## src/rtl/sc_reg_jug_mover.sv

```systemverilog
// Player position register for a button-driven game: shifts a bit pattern left or
// right while a button is held, with an initial move, a hold-off delay and then auto-repeat.
module sc_reg_jug_mover #(
  parameter int                             RegJUGMOV_DATAWIDTH = 8,
  parameter logic [RegJUGMOV_DATAWIDTH-1:0] DATA_INIT_POS       = 8'b00011000,
  parameter bit                             WRAP_MODE           = 1'b1,
  parameter int                             REPEAT_DELAY        = 12500000,
  parameter int                             REPEAT_PERIOD       = 5000000
) (
  input  logic                           SC_RegJUGMOV_CLOCK_50,
  input  logic                           SC_RegJUGMOV_RESET_InLow,
  input  logic                           SC_RegJUGMOV_clear_InLow,
  input  logic                           SC_RegJUGMOV_load_InLow,
  input  logic                           SC_RegJUGMOV_left_InLow,
  input  logic                           SC_RegJUGMOV_right_InLow,
  output logic [RegJUGMOV_DATAWIDTH-1:0] SC_RegJUGMOV_data_OutBUS,
  output logic                           SC_RegJUGMOV_edge_Out
);

  localparam int W         = RegJUGMOV_DATAWIDTH;
  localparam int MaxCount  = (REPEAT_DELAY > REPEAT_PERIOD) ? REPEAT_DELAY : REPEAT_PERIOD;
  localparam int CntW      = (MaxCount > 1) ? $clog2(MaxCount) : 1;
  localparam logic [CntW-1:0] DelayLast  = CntW'(REPEAT_DELAY - 1);
  localparam logic [CntW-1:0] PeriodLast = CntW'(REPEAT_PERIOD - 1);

  typedef enum logic [1:0] {
    ST_IDLE,
    ST_DELAY,
    ST_REPEAT
  } state_t;

  state_t          r_state;
  state_t          w_state_nxt;
  logic [W-1:0]    r_data;
  logic [W-1:0]    w_data_nxt;
  logic            r_edge;
  logic            w_edge_nxt;
  logic            r_dir;
  logic            w_dir_nxt;
  logic [CntW-1:0] r_cnt;
  logic [CntW-1:0] w_cnt_nxt;

  logic            w_left_req;
  logic            w_right_req;
  logic            w_req;
  logic [W-1:0]    w_move_data;
  logic            w_move_edge;
  logic            w_do_move;

  // Exactly one button pressed is a request; r_dir/w_left_req use 1 = left.
  assign w_left_req  = ~SC_RegJUGMOV_left_InLow &  SC_RegJUGMOV_right_InLow;
  assign w_right_req =  SC_RegJUGMOV_left_InLow & ~SC_RegJUGMOV_right_InLow;
  assign w_req       = w_left_req | w_right_req;

  // Result of one move in the requested direction, including the boundary flag.
  always_comb begin
    w_move_data = r_data;
    w_move_edge = 1'b0;
    if (w_left_req) begin
      w_move_edge = r_data[W-1];
      if (WRAP_MODE) begin
        w_move_data = {r_data[W-2:0], r_data[W-1]};
      end else if (!r_data[W-1]) begin
        w_move_data = {r_data[W-2:0], 1'b0};
      end
    end else if (w_right_req) begin
      w_move_edge = r_data[0];
      if (WRAP_MODE) begin
        w_move_data = {r_data[0], r_data[W-1:1]};
      end else if (!r_data[0]) begin
        w_move_data = {1'b0, r_data[W-1:1]};
      end
    end
  end

  always_comb begin
    w_state_nxt = r_state;
    w_dir_nxt   = r_dir;
    w_cnt_nxt   = r_cnt;
    w_data_nxt  = r_data;
    w_edge_nxt  = 1'b0;
    w_do_move   = 1'b0;

    if (!SC_RegJUGMOV_clear_InLow) begin
      w_data_nxt  = '0;
      w_state_nxt = ST_IDLE;
      w_cnt_nxt   = '0;
    end else if (!SC_RegJUGMOV_load_InLow) begin
      w_data_nxt  = DATA_INIT_POS;
      w_state_nxt = ST_IDLE;
      w_cnt_nxt   = '0;
    end else if (!w_req) begin
      w_state_nxt = ST_IDLE;
      w_cnt_nxt   = '0;
    end else if ((r_state == ST_IDLE) || (w_left_req != r_dir)) begin
      // Fresh press (or direction change): move now and restart the hold-off delay.
      w_do_move   = 1'b1;
      w_dir_nxt   = w_left_req;
      w_cnt_nxt   = '0;
      w_state_nxt = ST_DELAY;
    end else begin
      case (r_state)
        ST_DELAY: begin
          if (r_cnt == DelayLast) begin
            w_do_move   = 1'b1;
            w_cnt_nxt   = '0;
            w_state_nxt = ST_REPEAT;
          end else begin
            w_cnt_nxt = r_cnt + 1'b1;
          end
        end
        ST_REPEAT: begin
          if (r_cnt == PeriodLast) begin
            w_do_move = 1'b1;
            w_cnt_nxt = '0;
          end else begin
            w_cnt_nxt = r_cnt + 1'b1;
          end
        end
        default: begin
          w_state_nxt = ST_IDLE;
          w_cnt_nxt   = '0;
        end
      endcase
    end

    // A blocked saturate move still counts as a move for timing purposes.
    if (w_do_move) begin
      w_data_nxt = w_move_data;
      w_edge_nxt = w_move_edge;
    end
  end

  always_ff @(posedge SC_RegJUGMOV_CLOCK_50 or negedge SC_RegJUGMOV_RESET_InLow) begin
    if (!SC_RegJUGMOV_RESET_InLow) begin
      r_state <= ST_IDLE;
      r_dir   <= 1'b0;
      r_cnt   <= '0;
      r_data  <= DATA_INIT_POS;
      r_edge  <= 1'b0;
    end else begin
      r_state <= w_state_nxt;
      r_dir   <= w_dir_nxt;
      r_cnt   <= w_cnt_nxt;
      r_data  <= w_data_nxt;
      r_edge  <= w_edge_nxt;
    end
  end

  assign SC_RegJUGMOV_data_OutBUS = r_data;
  assign SC_RegJUGMOV_edge_Out    = r_edge;

endmodule

```

## config.mk

```make
export PLATFORM = ihp-sg13g2
export DESIGN_NAME = sc_reg_jug_mover
export DESIGN_NICKNAME = d
export VERILOG_FILES = /design/src/rtl/sc_reg_jug_mover.sv
export SDC_FILE = /design/constraint.sdc
export NUM_CORES = 1
export LEC_CHECK = 0
export BUFFER_PORTS_ARGS = -buffer_cell sg13g2_buf_2
export CAP_MARGIN = 20
export CORE_MARGIN = 20
export CORE_UTILIZATION = 30
export CTS_CLUSTER_DIAMETER = 200
export DETAILED_ROUTE_END_ITERATION = 7
export GPL_TIMING_DRIVEN = 0
export PLACE_DENSITY = 0.55
export SLEW_MARGIN = 20
export SYNTH_ARGS = -nofsm -noshare
export SYNTH_HDL_FRONTEND = slang
export SYNTH_SLANG_ARGS = --single-unit
```

## constraint.sdc

```tcl
create_clock -name SC_RegJUGMOV_CLOCK_50 -period 1.4 [get_ports SC_RegJUGMOV_CLOCK_50]
set_input_delay 0.14 -clock SC_RegJUGMOV_CLOCK_50 [delete_from_list [all_inputs] [get_ports SC_RegJUGMOV_CLOCK_50]]
set_output_delay 0.14 -clock SC_RegJUGMOV_CLOCK_50 [all_outputs]
set_load 0.005 [all_outputs]
```

After elaboration in Yosys (flattened, before gate mapping)
Index checks and enable logic that the tools add are counted.
Word-level totals
  output and inout port bits: 9
  register bits: 36
  word-level logic and storage cells: 53
  input port bits: 6
Cells by class
  reductions and logical operators: 5
  bitwise logic cells: 5
  $add $sub $neg: 1
  muxes and demuxes: 28
  eq/ne operators: 9
Operators with widths (count)
  24-bit two-way mux: 6
  24-bit case mux with 2 select lines: 1
  8-bit two-way mux: 5
  24-bit by 1-bit adder with 24-bit output, second input constant: 1
  24-bit by 23-bit == test with 1-bit output, second input constant: 1
  24-bit == test, second input constant: 1
  2-bit two-way mux: 5
  1-bit two-way mux: 9
  6-bit inequality test, second input constant: 1
  5-bit inequality test, second input constant: 1
  2-bit case mux with 2 select lines: 1
  2-bit AND reduction: 2
  4-bit AND reduction: 1
  3-bit by 2-bit inequality test with 1-bit output, second input constant: 1
  3-bit inequality test, second input constant: 1
  1-bit bitwise AND: 2
  2-bit by 1-bit == test with 1-bit output, second input constant: 1
  2-bit == test, second input constant: 1
  2-bit zero test: 1
  1-bit NOT: 2
  1-bit case mux with 2 select lines: 1
  1-bit logical OR: 1
  1-bit inequality test: 1
  1-bit OR: 1

Longest topological paths before layout
Gate-level depths: netlist of run 1.
  word-level depth: 10
  depth in mapped cells: 7
  mapped depth without buffers: 5

Least setup slack after synthesis of run 1
No wires, ideal clock.
  kind: reg-to-reg
  start point: register r_cnt[1]
  end point: register r_data[4] (netlist: SC_RegJUGMOV_data_OutBUS[4])
  arrival: 1.158 ns
  setup time: 0.122 ns
  required time: 1.278 ns
  path buffers: 1
  clock period less this slack: 1.280 ns
  setup slack: 0.120 ns
  cell stages (with the launch flop): 7
  cells stage by stage: dfrbpq_1 > nand4_1 > nor2_2 > nand4_1 > a221oi_1 > buf_4 > mux2_1
Between the ends
  cells in the longest elaborated chain, start to end: 9
  elaborated cells between the ends (all ways): 13
  those cells by class: eq/ne: 4; mux: 8; reduce/logical: 1
Ends and longest elaborated chain
  from (decl): RTL line 40  | logic [CntW-1:0] r_cnt;
  from (signal assigned): RTL line 144  | r_cnt <= w_cnt_nxt;
  24-bit by 23-bit == test with 1-bit output / 24-bit == test (equally long branches): RTL line 113, 104
  1-bit two-way mux, on equally long branches: RTL line 113, 104
  1-bit case mux with 2 select lines *: RTL line 102  | case (r_state)
  1-bit two-way mux *: RTL line 95  | end else if ((r_state == ST_IDLE) || (w_left_req != r_dir)) begin
  1-bit two-way mux *: RTL line 92  | end else if (!w_req) begin
  1-bit two-way mux *: RTL line 88  | end else if (!SC_RegJUGMOV_load_InLow) begin
  1-bit two-way mux *: RTL line 84  | if (!SC_RegJUGMOV_clear_InLow) begin
  3-bit inequality test (no line) / 3-bit by 2-bit inequality test with 1-bit output (equally long branches)
  2-bit AND reduction (no line)
  to (signal assigned): RTL line 145  | r_data <= w_data_nxt;
  to (decl): RTL line 34  | logic [W-1:0] r_data;
Every way passes the cells marked *; elsewhere a longest branch is shown, timed or not.
A chain may end at the register's enable or synchronous reset.

Worst setup path in the final report of run 1
  start point: register r_cnt[9]
  end point: register r_data[1] (netlist: SC_RegJUGMOV_data_OutBUS[1])
Same word-level chain as after synthesis.

==> results.toml, run 1 <==
[worst_setup_path]
worst-path-max-fanout = 8
cp-start-kind = "register"
crit_path_top_delay_cell = "dfrbpq_2"
worstPathCellList = "nor3_1 > and4_1 > nand4_1 > a221oi_1 > buf_4 > buf_16 > mux2_1"
worstPathArrival_ns = 1.48
cp_slowest_stage_delay_ns = 0.21
crit_type = "reg2reg"
worstPathRequired_ns = 1.51
endpoint_kind = "register"

[sta]
worst_slew_pin_slew_ns = 0.2679
drv_fanout = 0
timing.fmax_mhz = 731.9
tns_ns = 0
slew_headroom_pct = 89.32
hold_viol = 0
rsz0062_at_grt = "yes"
fin_crit_ns = 1.366
setup_viol = 0
fin_skew_ns = 0.004922
period_share_pct = 97.59
drv_slew = 0

[pwr]
swShare_pct = 15.06
internal_power_uw = 1681
p_leak_uw = 0.4727
clkPwrFrac_pct = 24.5
power.switching_uw = 298.1
p_comb_share_pct = 4.6
seqPwrFrac_pct = 70.9
powerDensity_nw_per_um2 = 472.4
peakVddDrop_v = 0.003406

[floorplanning]
die_area_um2 = 22290
num_rows = 28
die_w_um = 149.3
io_pins = 15
start_util_pct = 31.07
tapcell.inserted = 0
core_um2 = 11530
die_h_um = 149.3

[cells_and_area]
final_area_um2 = 4189
drive_above_1_share_pct = 23.28
nNetsFinal = 266
insertedDiodeCount = 0
area_growth_pct = 16.91

[clock_network]
insertion_delay_ns = 0.23
h-tree-depth = 3
clkSlewWorstSetupHoldPaths_ns = 0.04
clock_path_buffers = 2
cts_hold_buf = 0
cts-root-buf = "buf_4"
cts_buffers = 9
tritoncts = "built"
clock_sinks = 36

[yosys]
synthCells = 205
syn_nets = 211
synth_top_area_share_pct = 49.22
synth_area_um2 = 3583
yosys_warnings = 1
synth_commonest_cells = "dfrbpq_1 (36), nand2_1 (18), nor3_1 (18), nor2_1 (16)"
synth_seq_cells = 36
yosys.area.top_type = "dfrbpq_1"
avgSynthCellArea_um2 = 17.48
yosysMostFrequentCell = "dfrbpq_1"
synth_flop_cell = "dfrbpq_1"
ys_seq_area_share_pct = 49.22
synth.distinct_cells = 30
synthTopCellsByArea = "dfrbpq_1 (49%), mux2_1 (6.6%), xnor2_1 (5.3%), nor3_1 (4.6%), xor2_1 (4.5%)"

[routing]
routed-wl-metal4_um = 105
drc = 0
vias = 1582
firstDrtPassIters = 3
first_iter_violations = 67
avgViaCountPerCell = 6.038
postRouteAntennaNets = 0
wl_metal3_mm = 2.942
drt-wirelength-per-cell_um = 24.50
wl_metal2_mm = 3.371
wl_mm = 6.419

[job]
maxCapViolations = 0

[place]
place_hpwl_mm = 4.624
place.gp.congestion = 0.5146
port_buffers = 14
place_area_um2 = 3790

[global_route]
first_global_vias = 1614
track_usage_pct = 4.161
grt_pass1_wl_mm = 10.05
antenna_found_initial = 0
grt_max_degree = 9
overflow = 0

[min_path]
min-delay-path-class = "in2reg"

[run_status]
status = "completed"
==> routing by layer <==
layer / vias to the layer above / track usage, % / part of all wire [%]
Metal4: 0 / 0.04213 / 1.6
Metal2: 710 / 10.20 / 53
Metal3: 22 / 6.807 / 46
Metal5: - / 0 / 0
Metal1: 850 / - / -
==> power by group through the flow <==
stage | registers (µW) | logic [µW] | clock network, µW
3_5_place_dp | 1420 | 84.6 | 0
6_report | 1400 | 90.4 | 485
4_1_cts | 1400 | 85.8 | 499
5_1_grt | 1400 | 99.7 | 539
3_3_place_gp | 1420 | 76.5 | 0
2_1_floorplan | 1420 | 43.4 | 0
==> timing repair <==
| action | CTS | global route |
|---|---|---|
| pin swaps | 9 | 10 |
| gates resized for setup | 14 | 13 |
| setup buffers | 12 | 8 |
| setup endpoints to repair | 17 | 24 |
==> metrics by stage <==
stage / power [µW] / cells / hold WS (ns) / setup WS (ns) / utilization [%]
2_1_floorplan: 1461 / 205 / 0.2345 / 0.1200 / -
6_report: 1979 / 262 / 0.09046 / 0.03375 / 36.33
3_5_place_dp: 1503 / 230 / 0.3251 / -0.3401 / 32.87
5_1_grt: 2041 / 262 / 0.08169 / -0.01264 / 36.33
3_3_place_gp: 1495 / 219 / 0.3175 / -0.1265 / 32.17
4_1_cts: 1987 / 255 / 0.08224 / 0.0009196 / 35.35
==> final timing paths <==
check                                               from                     endpoint  slack, ns  depth (start not counted)
worst min-delay path            SC_RegJUGMOV_right_InLow                        r_dir       0.09                          3
max in group asynchronous       SC_RegJUGMOV_RESET_InLow                     r_cnt[0]       0.73                          3
min in group asynchronous       SC_RegJUGMOV_RESET_InLow                    r_cnt[14]       0.30                          2
worst max-delay path                            r_cnt[9]  SC_RegJUGMOV_data_OutBUS[1]       0.03                          7
worst min register to register                  r_cnt[0]                     r_cnt[0]       0.29                          1
worst max register to register                  r_cnt[9]  SC_RegJUGMOV_data_OutBUS[1]       0.03                          7
==> cells in the final DEF, fill, tap and decap left out <==
cell / netlist / final
o21ai_1: 6 / 6
dfrbpq_2: 0 / 14
a22oi_1: 2 / 2
inv_1: 6 / 10
nand4_1: 7 / 7
buf_16: 0 / 1
a21oi_1: 6 / 5
buf_4: 1 / 10
mux2_1: 13 / 13
nor4_2: 2 / 3
nor3_1: 18 / 16
dfrbpq_1: 36 / 22
nor2_1: 16 / 16
and2_1: 12 / 11
nor2b_1: 5 / 5
nor4_1: 2 / 1
or2_1: 3 / 3
a21oi_2: 1 / 2
nor3_2: 5 / 7
buf_2: 1 / 20
a221oi_1: 1 / 1
nand2_1: 18 / 17
nand3_1: 7 / 7
xnor2_1: 13 / 13
nor2_2: 1 / 1
xor2_1: 11 / 11
and4_1: 3 / 3
a21o_1: 1 / 1
buf_1: 3 / 27
and2_2: 0 / 1
nand2b_1: 3 / 3
nand2_2: 1 / 2
or4_1: 1 / 1
==> cell families (layout without fill, tap and decap cells) <==
| group | after synthesis | after routing | synth area share [%] |
|---|---|---|---|
| AND/OR/NAND/NOR | 104 | 104 | 27.49 |
| flip-flops | 36 | 36 | 49.22 |
| AO/OA/AOI/OAI | 17 | 17 | 4.808 |
| buffers and inverters | 11 | 68 | 2.177 |
| multiplexers | 13 | 13 | 6.582 |
| XOR/XNOR | 24 | 24 | 9.722 |
==> flip-flops by register name, indices dropped and copies added, names as in the netlist <==
signal	cells
r_dir	1
SC_RegJUGMOV_data_OutBUS	8
SC_RegJUGMOV_edge_Out	1
r_cnt	24
r_state	2
==> area by class of cell <==
cell class	instances	area [µm²]
multi-input cells	158	1778
repair buffers	44	391.9
inverters	6	32.66
clock buffers	9	130.6
flip-flops and latches	36	1789
clock inverters	4	21.77
plain buffers	5	45.36
fillers	749	7343
==> critical path, delay by kind of cell, from the launching register on <==
kind                   cells  cell delay, ns
DFF                        1            0.21
muxes                      1            0.15
AOI/OAI and AO/OA          1            0.19
and+or+nand+nor            3            0.47
buffers and inverters      2            0.23
Note: power is estimated with default switching activity, not from simulation.
==> inputs of run 2 (changes only) <==
Settings changed: CAP_MARGIN 20 to not set, PLACE_DENSITY 0.55 to 0.45.
==> results.toml, run 2 (same netlist as run 1, synthesis figures left out) <==
[sta]
fin_skew_ns = 0.007733
setup_viol = 0
fin_crit_ns = 1.331
timing.fmax_mhz = 751.5
hold_viol = 0
period_share_pct = 95.05
worst_slew_pin_slew_ns = 0.3848
drv_fanout = 0
drv_slew = 0
hold_slack_ns = 0.09020
rsz0062_at_grt = "yes"
slew_headroom_pct = 84.65

[place]
port_buffers = 14
place_area_um2 = 3798
place_hpwl_mm = 4.693
place.gp.congestion = 0.4810

[routing]
drt-wirelength-per-cell_um = 25.18
vias = 1600
avgViaCountPerCell = 6.299
postRouteAntennaNets = 0
first_iter_violations = 93
firstDrtPassIters = 4
drc = 0
wl_mm = 6.396

[run_status]
status = "completed"

[cells_and_area]
final_area_um2 = 4142
regMostFlops = "r_cnt"
drive_above_1_share_pct = 23.23
final_cell_mix = "dfrbpq_1 (24), buf_1 (19), buf_2 (19), nand2_1 (17)"
fill_cells = 763
area_growth_pct = 15.60
nNetsFinal = 258
largest_reg_flops = 24
final_common_cell = "dfrbpq_1"
insertedDiodeCount = 0

[pwr]
seqPwrFrac_pct = 70.7
swShare_pct = 15.26
powerDensity_nw_per_um2 = 478.8
clkPwrFrac_pct = 24.7
peakVddDrop_v = 0.002865
p_comb_share_pct = 4.6
internal_power_uw = 1680
p_leak_uw = 0.4747
power.switching_uw = 302.6

[worst_setup_path]
worstPathCellList = "or2_1 > nor4_2 > nand4_1 > a221oi_1 > buf_4 > buf_1 > mux2_1"
cp.buffers_inverters = 2
cp_slowest_stage_delay_ns = 0.20
worstPathRequired_ns = 1.51
endpoint_kind = "register"
crit_type = "reg2reg"
crit_path_top_delay_cell = "dfrbpq_2"
path_delay_family = "simple AND/OR/NAND/NOR gates"
worstPathArrival_ns = 1.44
worst-path-max-fanout = 4
cp-start-kind = "register"

[clock_network]
tritoncts = "built"
cts_buffers = 9
h-tree-depth = 3
insertion_delay_ns = 0.23
clkSlewWorstSetupHoldPaths_ns = 0.04
cts_hold_buf = 0
clock_path_buffers = 2
clock_sinks = 36
cts-root-buf = "buf_4"

[min_path]
min-delay-path-class = "in2reg"

[floorplanning]
num_rows = 28
die_w_um = 149.3
die_area_um2 = 22290
tapcell.inserted = 0
core_um2 = 11530
start_util_pct = 31.07
die_h_um = 149.3
io_pins = 15

[global_route]
overflow = 0
first_global_vias = 1722
grt_pass1_wl_mm = 10.22
grt_max_degree = 9
track_usage_pct = 4.224
antenna_found_initial = 0

[job]
maxCapViolations = 0
## run 2: stage by stage
step | power [µW] | util (%) | setup TNS (ns) | cells | setup slack (ns)
2_1_floorplan | 1461 | - | 0 | 205 | 0.1200
3_3_place_gp | 1497 | 32.17 | -1.935 | 219 | -0.1361
3_5_place_dp | 1504 | 32.93 | -6.206 | 231 | -0.3633
4_1_cts | 1997 | 35.26 | 0 | 251 | 0.005309
5_1_grt | 2052 | 35.92 | -0.003604 | 254 | -0.003604
6_report | 1983 | 35.92 | 0 | 254 | 0.06932
## run 2: repair_timing
item,in CTS,in global routing
resized for setup,16,10
hold endpoints to repair,0,0
pin swaps,7,5
setup buffers,7,3
endpoints found under the setup margin,22,24
## run 2: layout make-up
class	instances	area, µm²	share of cell area (%)
clock inverters	4	21.77	0.5256
flip-flops and latches	36	1785	43.10
clock buffers	9	130.6	3.154
inverters	6	32.66	0.7884
multi-input cells	158	1778	42.93
plain buffers	5	45.36	1.095
repair buffers	36	348.4	8.410
## run 2: power groups by stage
stage	logic (µW)	registers (µW)	clock network, µW
final	90.4	1400	490
after global routing	99.0	1400	550
after floorplan	43.4	1420	0
after detailed placement	85.4	1420	0
after global placement	78.3	1420	0
after CTS	87.3	1400	508
## run 2: path summary, 6_finish.rpt
path	startpoint	endpoint	slack [ns]	cells past startpoint
max in group asynchronous	SC_RegJUGMOV_RESET_InLow	r_cnt[20]	0.58	4
max	r_cnt[13]	SC_RegJUGMOV_data_OutBUS[7]	0.07	7
min in group asynchronous	SC_RegJUGMOV_RESET_InLow	r_cnt[8]	0.21	2
min reg2reg	r_cnt[0]	r_cnt[0]	0.29	1
min	SC_RegJUGMOV_right_InLow	r_dir	0.09	3
max reg2reg	r_cnt[13]	SC_RegJUGMOV_data_OutBUS[7]	0.07	7
## run 2: worst register-to-register path: stages (launching register included)
cell and delay [ns]:
dfrbpq_2 0.20, or2_1 0.12, nor4_2 0.18, nand4_1 0.16, a221oi_1 0.18, buf_4 0.14, buf_1 0.08, mux2_1 0.15
## run 2: routing by layer
| layer | track usage [%] | routed length [µm] | vias up |
|---|---|---|---|
| Metal1 | - | - | 837 |
| Metal2 | 9.922 | 3407 | 756 |
| Metal3 | 7.271 | 2964 | 7 |
| Metal4 | 0 | 24 | 0 |
| Metal5 | 0 | 0 | - |
